===== src/rtl/udp_pkt_sched.sv =====
// udp_pkt_sched: launches UDP frames from the AD-sample FIFO, either when a full
// packet is buffered or after a flush timeout with partial data.
`default_nettype none

module udp_pkt_sched #(
    parameter int PKT_BYTES = 1024,
    parameter int CNT_W     = 11,
    parameter int FLUSH_CYC = 125000,
    parameter int DONE_CYC  = 65535,
    parameter int GAP_CYC   = 12
) (
    input  logic             clk,
    input  logic             rst_n,
    input  logic             enable,
    input  logic [CNT_W-1:0] fifo_rd_cnt,
    input  logic             fifo_empty,
    input  logic [7:0]       fifo_dout,
    output logic             fifo_rd_en,
    input  logic             tx_req,
    output logic [7:0]       tx_data,
    output logic             tx_start_en,
    output logic [15:0]      tx_byte_num,
    input  logic             tx_done,
    output logic             busy,
    output logic [31:0]      pkt_cnt,
    output logic             underrun,
    output logic             timeout_err
);

    localparam int FT_W = $clog2(FLUSH_CYC + 1);
    localparam int WD_W = $clog2(DONE_CYC + 1);
    localparam int PH_W = $clog2(GAP_CYC);

    localparam logic [CNT_W-1:0] PKT_C      = CNT_W'(PKT_BYTES);
    localparam logic [FT_W-1:0]  FLUSH_LAST = FT_W'(FLUSH_CYC - 1);
    localparam logic [WD_W-1:0]  DONE_C     = WD_W'(DONE_CYC);
    localparam logic [PH_W-1:0]  START_LAST = PH_W'(3);
    localparam logic [PH_W-1:0]  GAP_LAST   = PH_W'(GAP_CYC - 1);

    typedef enum logic [2:0] {
        S_IDLE      = 3'd0,
        S_ARM       = 3'd1,
        S_START     = 3'd2,
        S_WAIT_DONE = 3'd3,
        S_GAP       = 3'd4
    } state_t;

    state_t            state_q, state_d;
    logic [FT_W-1:0]   flush_q, flush_d;
    logic [WD_W-1:0]   wd_q, wd_d;
    logic [PH_W-1:0]   ph_q, ph_d;
    logic [15:0]       byte_num_q, byte_num_d;
    logic [31:0]       pkt_q, pkt_d;
    logic              underrun_q;
    logic              tmo;

    // The FIFO's one-cycle read latency lines up with the transmitter's sampling.
    assign fifo_rd_en  = tx_req & ~fifo_empty;
    assign tx_data     = fifo_dout;
    assign tx_start_en = (state_q == S_START);
    assign busy        = (state_q == S_START) || (state_q == S_WAIT_DONE) || (state_q == S_GAP);
    assign tx_byte_num = byte_num_q;
    assign pkt_cnt     = pkt_q;
    assign underrun    = underrun_q;
    assign timeout_err = tmo;

    always_ff @(posedge clk or negedge rst_n) begin
        if (!rst_n) begin
            state_q    <= S_IDLE;
            flush_q    <= '0;
            wd_q       <= '0;
            ph_q       <= '0;
            byte_num_q <= '0;
            pkt_q      <= '0;
            underrun_q <= 1'b0;
        end else begin
            state_q    <= state_d;
            flush_q    <= flush_d;
            wd_q       <= wd_d;
            ph_q       <= ph_d;
            byte_num_q <= byte_num_d;
            pkt_q      <= pkt_d;
            underrun_q <= underrun_q | (tx_req & fifo_empty);
        end
    end

    always_comb begin
        state_d    = state_q;
        flush_d    = flush_q;
        wd_d       = wd_q;
        ph_d       = ph_q;
        byte_num_d = byte_num_q;
        pkt_d      = pkt_q;
        tmo        = 1'b0;
        case (state_q)
            S_IDLE: begin
                flush_d = '0;
                if (enable) state_d = S_ARM;
            end
            S_ARM: begin
                if (!enable) begin
                    state_d = S_IDLE;
                    flush_d = '0;
                end else if (fifo_rd_cnt >= PKT_C) begin
                    byte_num_d = 16'(PKT_BYTES);
                    state_d    = S_START;
                    flush_d    = '0;
                    wd_d       = '0;
                    ph_d       = '0;
                end else if (fifo_rd_cnt != '0) begin
                    if (flush_q == FLUSH_LAST) begin
                        byte_num_d = 16'(fifo_rd_cnt);
                        state_d    = S_START;
                        flush_d    = '0;
                        wd_d       = '0;
                        ph_d       = '0;
                    end else begin
                        flush_d = flush_q + 1'b1;
                    end
                end else begin
                    flush_d = '0;
                end
            end
            S_START: begin
                // Watchdog runs from START entry, so it also ticks here.
                wd_d = wd_q + 1'b1;
                if (ph_q == START_LAST) begin
                    state_d = S_WAIT_DONE;
                    ph_d    = '0;
                end else begin
                    ph_d = ph_q + 1'b1;
                end
            end
            S_WAIT_DONE: begin
                wd_d = wd_q + 1'b1;
                if (tx_done) begin
                    pkt_d   = pkt_q + 1'b1;
                    state_d = S_GAP;
                    ph_d    = '0;
                end else if (wd_q == DONE_C) begin
                    tmo     = 1'b1;
                    state_d = S_GAP;
                    ph_d    = '0;
                end
            end
            S_GAP: begin
                if (ph_q == GAP_LAST) begin
                    state_d = enable ? S_ARM : S_IDLE;
                end else begin
                    ph_d = ph_q + 1'b1;
                end
            end
            default: state_d = S_IDLE;
        endcase
    end

endmodule

`default_nettype wire


===== config.mk =====
export PLATFORM = ihp-sg13g2
export DESIGN_NAME = udp_pkt_sched
export DESIGN_NICKNAME = d
export VERILOG_FILES = /design/src/rtl/udp_pkt_sched.sv
export SDC_FILE = /design/constraint.sdc
export NUM_CORES = 1
export LEC_CHECK = 0
export ABC_CLOCK_PERIOD_IN_PS = 1500
export BUFFER_PORTS_ARGS = -buffer_cell sg13g2_buf_2
export CAP_MARGIN = 15
export CORE_ASPECT_RATIO = 2
export CORE_MARGIN = 20
export CORE_UTILIZATION = 31
export CTS_BUF_LIST = sg13g2_buf_8 sg13g2_buf_16
export DETAILED_ROUTE_END_ITERATION = 8
export PLACE_DENSITY = 0.6
export SYNTH_ARGS = -nofsm -noshare
export SYNTH_HDL_FRONTEND = slang
export SYNTH_SLANG_ARGS = --single-unit

===== constraint.sdc =====
create_clock -name clk -period 1.5 [get_ports clk]
set_input_delay 0.3 -clock clk [delete_from_list [all_inputs] [get_ports clk]]
set_output_delay 0.3 -clock clk [all_outputs]
set_load 0.01 [all_outputs]

### Word-level counts from Yosys, hierarchy flattened

Index checks and enable logic that the tools add are counted.
W data, S select, Z words.

| operators by class | value |
|---|---|
| add/subtract/negate cells | 4 |
| multiplexer cells | 36 |
| reductions and logical operators | 15 |
| $lt $le $gt $ge | 1 |
| equal/unequal tests | 18 |
| bitwise gates (word level) | 4 |

Operators with widths:

| kind | count |
|---|---|
| $mux W16 | 7 |
| $mux W17 | 4 |
| $pmux W17 S2 | 1 |
| $add A32 B1 Y32 const B | 1 |
| $mux W4 | 8 |
| $pmux W16 S2 | 1 |
| $mux W3 | 9 |
| $add A17 B1 Y17 const B | 1 |
| $eq A17 B17 Y1 const B | 1 |
| $add A16 B1 Y16 const B | 1 |
| $eq A16 B16 Y1 const B | 1 |
| $pmux W4 S4 | 1 |
| $pmux W3 S5 | 1 |
| $reduce_and A6 Y1 | 2 |
| $ge A11 B11 Y1 const B | 1 |
| $reduce_bool A11 Y1 | 1 |
| $ne A4 B4 Y1 const B | 2 |
| $reduce_and A4 Y1 | 2 |
| $reduce_bool A2 Y1 | 4 |
| $eq A3 B2 Y1 const B | 2 |
| $ne A2 B2 Y1 const B | 3 |
| $ne A3 B3 Y1 const B | 2 |
| $add A4 B1 Y4 const B | 1 |
| $eq A4 B2 Y1 const B | 1 |
| other kinds (14) | 20 |

| storage, ports and cells | value |
|---|---|
| input bits | 25 |
| bits in registers | 89 |

### Longest topological paths before layout

Gate-level depths: netlist of run 1.

| depth | value |
|---|---|
| word-level depth | 6 |
| gate-level depth with buffers | 10 |
| depth with buffers taken out | 6 |

### Least setup slack after synthesis of run 1

OpenSTA, ideal clock, no wires.

| path | value |
|---|---|
| path type | flip-flop to flip-flop |
| from | register state_q[2] |
| to | register pkt_q[31] (netlist: pkt_cnt[31]) |
| required time | 1377 ps |
| arrival time | 1431 ps |
| setup slack | -54 ps |
| cell stages (with the launch flop) | 10 |
| library setup time | 123 ps |
| cells stage by stage | dfrbpq_1 buf_16 nand3b_1 buf_4 nor4_2 and4_1 buf_8 and4_2 nand3_1 xnor2_1 |

| between the ends | value |
|---|---|
| longest elaborated chain between the ends | 2 |

RTL lines:

| what | RTL line | text |
|---|---|---|
| start: declaration | 48 | `state_t state_q, state_d;` |
| start signal: assignment | 77 | `state_q <= state_d;` |
| $eq A3 B2 Y1 | 95 | `case (state_q)` |
| $reduce_and A2 Y1 (no line) | - |  |
| end signal: assignment | 82 | `pkt_q <= pkt_d;` |
| end: declaration | 53 | `logic [31:0] pkt_q, pkt_d;` |

Every way passes these cells.
A chain may end at the register's enable or synchronous reset.

### Worst setup path in the final report of run 1

| path | value |
|---|---|
| from | register wd_q[7] |
| to | output port timeout_err |

| between the ends | value |
|---|---|
| longest elaborated chain between the ends | 4 |

RTL lines:

| what | RTL line | text |
|---|---|---|
| start: declaration | 50 | `logic [WD_W-1:0] wd_q, wd_d;` |
| start signal: assignment | 79 | `wd_q <= wd_d;` |
| $eq A16 B16 Y1 | 140 | `end else if (wd_q == DONE_C) begin` |
| $mux W1 | 140 |  |
| $mux W1 | 136 | `if (tx_done) begin` |
| $mux W1 | 95 |  |
| end: declaration | 27 | `output logic timeout_err` |

Every way passes these cells.

==> results of run 1 <==
-- worst reg2reg max path: cells and delay by family, from the launching register on --
kind / cells / stage delay, ns
AND/OR/NAND/NOR: 3 / 0.49
buffers and inverters: 5 / 0.48
AO/OA/AOI/OAI: 3 / 0.24
flip-flops: 1 / 0.19
-- kinds of logic after synthesis --
family | after synthesis | share of synthesized area (%)
AO/OA/AOI/OAI | 72 | 8.76
XOR/XNOR | 40 | 7.32
buffers and inverters | 50 | 6.11
flip-flops | 84 | 51.9
multiplexers | 12 | 2.74
other | 1 | 0.0915
AND/OR/NAND/NOR | 199 | 23.1
-- path summary, 6_finish.rpt --
kind / start / end / slack [ns] / depth (start not counted)
setup / recovery: wd_q[7]$_DFFE_PN0P_ / timeout_err / -0.1 / 6
min in group asynchronous: rst_n / flush_q[14]$_DFFE_PN0P_ / 0.37 / 2
hold reg to reg: underrun$_DFF_PN0_ / underrun$_DFF_PN0_ / 0.29 / 1
max in group asynchronous: rst_n / ph_q[2]$_DFFE_PN0P_ / 0.76 / 3
hold / removal: tx_req / underrun$_DFF_PN0_ / 0.22 / 2
setup reg to reg: wd_q[7]$_DFFE_PN0P_ / wd_q[13]$_DFFE_PN0P_ / -0.01 / 11
-- timing repair --
item	in CTS	in global routing
endpoints found under the setup margin	7	31
pin swaps	4	13
setup buffers	7	14
hold buffers	0	0
gates resized for setup	6	8
-- per-stage QoR --
| step | hold WS (ns) | area [um2] | setup slack [ns] | power (uW) | setup TNS, ns |
|---|---|---|---|---|---|
| 2_1_floorplan | 0.277 | 7970 | 0.00554 | 4560 | 0 |
| 3_3_place_gp | 0.271 | 8650 | -0.0231 | 4950 | -0.0231 |
| 3_5_place_dp | 0.286 | 8650 | -0.0398 | 5000 | -0.103 |
| 4_1_cts | 0.206 | 9520 | -0.0585 | 7390 | -0.0585 |
| 5_1_grt | 0.199 | 9670 | -0.169 | 7730 | -0.299 |
| 6_report | 0.222 | 9670 | -0.0998 | 7450 | -0.120 |
-- layer usage --
metal / vias up / GRT usage [%]
Metal1: 1935 / -
Metal5: - / 0
Metal2: 1742 / 16.7
Metal3: 132 / 7.06
Metal4: 0 / 0.0456
-- state kept, by name, summed over array words and instances (netlist names) --
name         cells
ph_q             4
underrun         1
pkt_cnt         32
state_q          3
flush_q         17
wd_q            16
tx_byte_num     11
-- area by class of cell --
cell class                 count  share of cell area (%)
sequential                    84                    42.6
multi-input combinational    323                    34.8
timing repair buffer         153                    13.4
clock buffer                  25                    7.90
inverter                      11                   0.619
tie                            5                   0.375
clock inverter                 5                   0.282
-- report_power, final --
part,total (uW),internal [uW],switching (uW)
clock network,2360,1610,753
logic,1370,559,812
registers,3710,3530,177
-- cells in the final DEF (no fill, tap or decap), types with 2 or more instances in the layout --
cell	synthesis	layout
dfrbpq_1	84	80
buf_1	32	77
buf_2	2	71
nand2_1	41	41
o21ai_1	40	40
nor2_1	35	34
xnor2_1	26	26
nand3_1	25	25
nand4_1	24	24
a21oi_1	21	21
buf_8	1	19
inv_1	11	16
nor2b_1	15	15
xor2_1	14	14
nor3_1	15	13
mux2_1	12	12
a21o_1	8	8
and4_1	9	8
buf_16	3	8
and3_1	7	7
and2_1	8	7
nand2b_1	6	5
tielo	1	5
dfrbpq_2	0	4
nand3b_1	3	3
nor4_1	4	3
or2_1	3	3
buf_4	1	3
nor3_2	0	2
nor4_2	1	2
and4_2	1	2
==> metrics.csv, run 1 <==
metric,value,unit
status,finished with violations,
violations,setup timing,
routabilityCongestion,0.521,
post_synth_instance_area,7930,um2
fp.dieH,266,um
cp.arrival,1.30,ns
cts-buffers-inserted,25,
synth.most_common_cell,dfrbpq_1,
critPathRequiredTime,1.20,ns
grt_pass1_vias,3638,
synthTopCellsByCount,"dfrbpq_1 (84), nand2_1 (41), o21ai_1 (40)",
tap_cells,0,
syn_area_per_cell,17.3,um2
min_period,1.60,ns
setup_ws,-0.0998,ns
vias,3809,
die-area,40800,um2
core-area,25200,um2
fp.dieW,153,um
synth_flop_cell,dfrbpq_1,
yosysTopAreaCell,dfrbpq_1,
instances_no_fill,606,
dp.cells,556,
ys_seq_elements,84,
nets,628,
path_clk_slew,0.03,ns
ys_warn_count,1,
hold_viol,0,
path_max_fanout,2,
synth_area_leaders,"dfrbpq_1 (52%), xnor2_1 (4.8%), o21ai_1 (4.6%)",
clock-sinks,84,
io_pins,86,
io_buffers,64,
crit_family,simple AND/OR/NAND/NOR gates,
multiInputGateArea,3360,um2
crit_chain,and4_1 > nand4_1 > buf_2 > nor3_2 > and3_1 > buf_2,
ys_seq_area_share,51.9,%
fin_crit_sh,107,%
worst_pin_slew,0.272,ns
cts_tree,done,
routedWlPerCell,28.0,um
grt_max_degree,9,
drtAntennaViolNets,0,
antenna_found_initial,0,
firstDrtPassIters,4,
grt_util_all_layers,5.62,%
path_buf_inv,2,
diodes,0,
rsz0062_at_grt,yes,
synth.top_cell.area_share,51.9,%
cp_slowest_stage_delay,0.19,ns
drive_above_1_share,19.0,%
overflow,0,
critical_path_class,flop to primary output,
place_hpwl,13.2,mm
seq_area,4120,um2
cts_root_buf,buf_8,
hold_class,input pin to flop,
dr_wl_metal4,796,um
syn_inst,458,
finalClockSkew,0.00584,ns
drt-initial-drc-count,293,
grt_first_pass_wirelength,25.6,mm
clock.fmax,0.625,GHz
drc,0,
drv_fanout,0,
critPathLaunchType,flop,
fillers,1595,
crit_path_end_kind,primary output,
htree_levels,4,
yosysUniqueCellTypes,34,
rows,59,
dr.max_layer_used,Metal4,
metal2_length,9.81,mm
insertion_delay,0.29,ns
ctsLongestPathBuffers,3,
wirelength,17.0,mm
max-slew-margin-rel,89.2,%
start_util,31.5,%
vias_per_cell,6.29,
vdd_drop_max,12.5,mV
leakage,1.02,uW
cpMostUsedCell,buf_2,
slew_violations,0,
area.growth.synth_to_final,21.9,%
crit_path_top_delay_cell,dfrbpq_1,
wl_metal3,6.35,mm
drv_cap,0,
powerDensity,770,nW/um2
fin_util,38.4,%
setup_violations,3,
Note: power is estimated with default switching activity, not from simulation.
==> run 2: changes to the inputs <==
Settings changed: CELL_PAD_IN_SITES_DETAIL_PLACEMENT set to 1, CELL_PAD_IN_SITES_GLOBAL_PLACEMENT set to 2, PLACE_DENSITY 0.6 to 0.8.
==> run 2 against run 1 <==
The run now ends clean. Highest routed layer unchanged. Sequential cell count stayed put. Register-to-register slack improved by 0.11 ns. Final area shrank 1.4%.
==> metrics.csv, run 2 (synthesized netlist as in run 1, its figures left out) <==
metric,value,unit,change
grt_first_pass_wirelength,27.1,mm,+5.7%
min_period,1.48,ns,-0.120 ns
critical_path_class,flop to primary output,,
slew_violations,0,,unchanged
vias_per_cell,6.31,,+0.45%
clock.fmax,0.676,GHz,+8.1%
drtAntennaViolNets,0,,unchanged
insertion_delay,0.28,ns,about the same
cts_root_buf,buf_8,,
place_hpwl,13.4,mm,+0.93%
cts-buffers-inserted,25,,unchanged
io_pins,86,,unchanged
fillers,1765,,+11%
hold_viol,0,,unchanged
grt_use_metal4,0.205,%,+0.16 points
vdd_drop_max,7.31,mV,-41%
grt_max_degree,9,,unchanged
final_cell_mix,"dfrbpq_1 (79), buf_2 (75), buf_1 (59)",,
start_util,31.5,%,unchanged
htree_levels,4,,unchanged
powerDensity,771,nW/um2,+0.17%
hold_class,input pin to flop,,
critPathLaunchType,flop,,
use_metal2,17.9,%,+1.3 points
io_buffers,64,,unchanged
rsz0062_at_grt,yes,,
final_cell_area,9530,um2,-1.4%
crit_path_top_delay_cell,dfrbpq_2,,
final_common_cell,dfrbpq_1,,
crit_chain,and4_1 > nand4_1 > nor3_2 > and3_1 > buf_2,,
drv_fanout,0,,unchanged
ctsLongestPathBuffers,3,,unchanged
routedWlPerCell,29.0,um,+3.8%
multiInputGateArea,3350,um2,-0.27%
path_max_fanout,3,,+1
gr-usage-metal3,6.84,%,-0.22 points
rows,59,,unchanged
cts_tree,done,,
core-area,25200,um2,unchanged
cp.arrival,1.18,ns,-0.12 ns
diodes,0,,unchanged
area.growth.synth_to_final,20.1,%,
vias,3725,,-2.2%
fp.dieW,153,um,unchanged
critPathRequiredTime,1.20,ns,about the same
instances_no_fill,590,,-2.6%
fin_crit_sh,98.7,%,-8.0 points
status,"complete, no violations",,
busiest_layer,Metal2,,
crit_family,simple AND/OR/NAND/NOR gates,,
worst_pin_slew,0.248,ns,-0.0236 ns
clock-sinks,84,,unchanged
drt-initial-drc-count,161,,-45%
hold_buffers,0,,unchanged
drive_above_1_share,19.7,%,+0.68 points
drv_cap,0,,unchanged
leakage,0.975,uW,-4.4%
max-slew-margin-rel,90.1,%,+0.94 points
die-area,40800,um2,unchanged
fin_util,37.9,%,-0.56 points
routabilityCongestion,0.522,,+0.17%
setup_violations,0,,-3
grt_util_all_layers,5.86,%,+0.24 points
largest_reg_flops,32,,unchanged
path_clk_slew,0.03,ns,about the same
cp_slowest_stage_delay,0.19,ns,about the same
overflow,0,,unchanged
path_buf_inv,1,,-1
finalClockSkew,0.00504,ns,-0.000800 ns
crit_path_end_kind,primary output,,
wirelength,17.1,mm,+1.0%
fp.dieH,266,um,unchanged
antenna_found_initial,0,,unchanged
drc,0,,unchanged
seq_area,4120,um2,about the same
nets,612,,-2.5%
grt_pass1_vias,3830,,+5.3%
firstDrtPassIters,4,,unchanged
placed_cell_area,8580,um2,-0.80%
dp.cells,545,,-2.0%
tap_cells,0,,unchanged
## run 2: timing repair
| action | in CTS | in global routing |
|---|---|---|
| pin swaps | 6 | 6 |
| hold endpoints to repair | 0 | 0 |
| resized for setup | 6 | 7 |
| endpoints found under the setup margin | 1 | 25 |
| setup buffers | 11 | 6 |
## run 2: report_power, final
group	internal (uW)	total (uW)	switching, uW
registers	3540	3750	210
logic	491	1250	764
clock network	1610	2350	738
total	5640	7350	1710
## run 2: area by class of cell
type,instances,area share [%]
Sequential cell,84,43.3
Timing Repair Buffer,137,12.2
Clock buffer,25,8.02
Tie cell,5,0.381
Multi-Input combinational cell,323,35.2
Inverter,11,0.628
Clock inverter,5,0.286
## run 2: worst paths after layout
check / slack, ns / from / endpoint / depth (start not counted)
worst max-delay path: 0.02 / wd_q[4]$_DFFE_PN0P_ / timeout_err / 5
worst min-delay path: 0.21 / tx_req / underrun$_DFF_PN0_ / 2
worst max register to register: 0.10 / wd_q[4]$_DFFE_PN0P_ / wd_q[15]$_DFFE_PN0P_ / 12
worst min register to register: 0.28 / underrun$_DFF_PN0_ / underrun$_DFF_PN0_ / 1
max in group asynchronous: 0.83 / rst_n / flush_q[11]$_DFFE_PN0P_ / 3
min in group asynchronous: 0.37 / rst_n / pkt_cnt[25]$_DFFE_PN0P_ / 2
## run 2: per-stage QoR
stage | TNS, ns | total power, uW | hold slack (ns) | setup slack (ns)
finish | 0 | 7350 | 0.209 | 0.0199
global route | -0.123 | 7660 | 0.189 | -0.0814
CTS | 0 | 7360 | 0.191 | 0.0301
detailed placement | 0 | 4970 | 0.277 | 0.00599
global placement | 0 | 4920 | 0.270 | 0.0545
floorplan | 0 | 4560 | 0.277 | 0.00554
## run 2: metal layers
layer | wire (um) | vias up
Metal2 | 10300 | 1753
Metal1 | - | 1903
Metal4 | 630 | 0
Metal3 | 6200 | 69
Metal5 | 0 | -
==> run 3: changes to the inputs <==
Settings changed: ABC_AREA set to 1, PLACE_DENSITY 0.8 to 0.83, SETUP_SLACK_MARGIN set to 0.5.
==> run 3 against run 2 <==
Count of clock-buffer cells in the layout down 8. Combinational power rose by 76%. Via count rose by 34%. Clock power rose by 3%. The flow now finishes with violations (fanout limit, setup timing). Sequential power hardly changed. Routed wire length up 52%. Non-clock buffer count grew 247. Utilization grew 16 points. Die area down 6.5%. Setup slack got worse by 0.91 ns.
==> metrics.csv, run 3 <==
metric,value,unit,change
status,finished with violations,,
violations,"fanout limit, setup timing",,
place_hpwl,13.7,mm,+2.9%
dr_wl_metal4,1.56,mm,+150%
antenna_found_initial,0,,unchanged
nets,884,,+44%
cp_slowest_stage_delay,0.19,ns,about the same
final_cell_mix,"buf_1 (205), buf_2 (132), inv_1 (69)",,
routabilityCongestion,0.565,,+8.2%
fin_crit_sh,159,%,+60 points
io_pins,86,,unchanged
yosysUniqueCellTypes,24,,-29%
clock.fmax,0.419,GHz,-38%
tap_cells,0,,unchanged
fp.dieH,257,um,-3.5%
p_total,8410,uW,+14%
drtAntennaViolNets,0,,unchanged
drv_cap,0,,unchanged
drive_above_1_share,39.9,%,+20 points
cp.arrival,2.56,ns,+1.38 ns
setup_ws,-0.886,ns,-0.906 ns
insertion_delay,0.30,ns,+0.02 ns
finalClockSkew,0.00613,ns,+0.00108 ns
leakage,0.650,uW,-33%
ys_seq_elements,84,,unchanged
vdd_drop_max,11.6,mV,+59%
cts_tree,done,,
hold_viol,0,,unchanged
vias_per_cell,5.74,,-9.1%
critical_path_class,flop to flop,,
drt-initial-drc-count,271,,+68%
drc,0,,unchanged
synthTopCellsByCount,"dfrbpq_1 (84), inv_1 (79), nand2_1 (64)",,
hold_buffers,0,,unchanged
cpMostUsedCell,buf_8,,
start_util,31.9,%,+0.33 points
syn_inst,466,,+1.7%
final_cell_area,12400,um2,+30%
seq_area,4150,um2,+0.70%
drv_fanout,1,,+1
ys_seq_area_share,56.5,%,+4.6 points
dr.max_layer_used,Metal5,,
powerDensity,677,nW/um2,-12%
die-area,38100,um2,-6.5%
core-area,22900,um2,-9.1%
dp.cells,638,,+17%
routedWlPerCell,30.0,um,+3.3%
wl_metal3,8.63,mm,+39%
synth.most_common_cell,dfrbpq_1,,
area.growth.synth_to_final,70.4,%,
crit_path_end_kind,flop,,
yosysTopAreaCell,dfrbpq_1,,
worst_pin_slew,0.304,ns,+0.0558 ns
p_seq_share,44.9,%,-6.1 points
min_period,2.39,ns,+0.906 ns
largest_reg_flops,32,,unchanged
swShare,26.6,%,+3.3 points
fillers,1615,,-8.5%
power.switching,2240,uW,+31%
synth.top_cell.area_share,56.5,%,+4.6 points
firstDrtPassIters,4,,unchanged
vias,4987,,+34%
wirelength,26.1,mm,+52%
instances_no_fill,869,,+47%
dp_slack,-0.272,ns,-0.278 ns
path_max_fanout,3,,unchanged
power_frac_clock,28.9,%,-3.1 points
rows,56,,-5.1%
metal2_length,15.8,mm,+54%
path_clk_slew,0.03,ns,about the same
synth_area_leaders,"dfrbpq_1 (56%), nand2_1 (6.4%), inv_1 (5.9%)",,
grt_first_pass_wirelength,33.1,mm,+22%
syn_area_per_cell,15.6,um2,-9.7%
synth_flop_cell,dfrbpq_1,,
grt_pass1_vias,4661,,+22%
cts-buffers-inserted,17,,-32%
htree_levels,4,,unchanged
p_int,6170,uW,+9.4%
p_comb_share,26.2,%,+9.1 points
setup_violations,61,,+61
max-slew-margin-rel,87.9,%,-2.2 points
rsz0062_at_grt,yes,,
ys_warn_count,1,,unchanged
whs,0.197,ns,-0.0116 ns
ctsLongestPathBuffers,2,,-1
critPathLaunchType,flop,,
crit_path_top_delay_cell,dfrbpq_2,,
critPathRequiredTime,1.67,ns,+0.47 ns
clock-sinks,84,,unchanged
multiInputGateArea,3080,um2,-8.2%
diodes,0,,unchanged
placed_cell_area,8800,um2,+2.6%
slew_violations,0,,unchanged
final_common_cell,buf_1,,
grt_max_degree,17,,+8
post_synth_instance_area,7280,um2,-8.2%
fp.dieW,148,um,-3.1%
hold_class,input pin to flop,,
io_buffers,64,,unchanged
grt_util_all_layers,8.00,%,+2.1 points
cts_root_buf,buf_8,,
overflow,0,,unchanged
run 3: cell types whose count changed after synthesis, moves of 12 or more:
cell / change
a21oi_1: +18
inv_1: +68
nand2_1: +23
xnor2_1: -15
buf_1: -18
mux2_1: -12
run 3: path summary, 6_finish.rpt:
check / start / to / slack (ns) / depth (start not counted)
min: tx_req / underrun$_DFF_PN0_ / 0.20 / 2
min reg2reg: pkt_cnt[31]$_DFFE_PN0P_ / pkt_cnt[31]$_DFFE_PN0P_ / 0.29 / 1
max in group asynchronous: rst_n / tx_byte_num[5]$_DFFE_PN0P_ / 0.75 / 3
min in group asynchronous: rst_n / wd_q[15]$_DFFE_PN0P_ / 0.27 / 1
max: wd_q[1]$_DFFE_PN0P_ / wd_q[3]$_DFFE_PN0P_ / -0.89 / 30
max reg2reg: wd_q[1]$_DFFE_PN0P_ / wd_q[3]$_DFFE_PN0P_ / -0.89 / 30
run 3: kinds of logic (layout without fill, tap and decap cells):
kind of cell,after synthesis,count (layout),share of synthesized area [%]
simple gates,190,190,22.0
flops,84,84,56.5
buf+inv,94,493,7.45
xor+xnor,24,24,4.78
compound gates,73,73,9.21
other cells,1,5,0.0996
run 3: critical path, delay by kind of cell, from the launching register on:
family | cells | cell delay [ns]
buf+inv | 27 | 1.77
flops | 1 | 0.19
simple gates | 2 | 0.17
compound gates | 1 | 0.08
run 3: area by class of cell:
| class | instances | share of cell area, % |
|---|---|---|
| clock buffer | 17 | 6.04 |
| clock inverter | 12 | 0.526 |
| inverter | 80 | 4.11 |
| multi-input combinational | 287 | 24.8 |
| sequential | 84 | 33.5 |
| tie | 5 | 0.292 |
| timing repair buffer | 384 | 30.8 |
run 3: timing repair:
item | CTS | global route
cloned | 0 | 0
setup buffers | 156 | 46
resized for setup | 80 | 184
pin swaps | 40 | 44
setup endpoints to repair | 87 | 97
run 3: power by group through the flow:
stage | registers [uW] | clock network (uW) | logic (uW)
2_1_floorplan | 3770 | 0 | 645
3_3_place_gp | 3730 | 0 | 1320
3_5_place_dp | 3750 | 0 | 1380
4_1_cts | 3730 | 2400 | 1570
5_1_grt | 3800 | 2530 | 2360
6_report | 3780 | 2430 | 2200
run 3: per-stage QoR:
step                TNS, ns  utilization [%]
floorplan             -3.58                -
global route         -28.91             54.3
detailed placement    -7.20             38.5
CTS                   -8.48             48.4
finish               -20.21             54.3
global placement      -4.31             38.5
run 3: per-layer routing:
layer   GRT usage (%)  vias up
Metal1              -     2349
Metal2           23.6     2439
Metal3           9.75      197
Metal4          0.437        2
Metal5              0        -
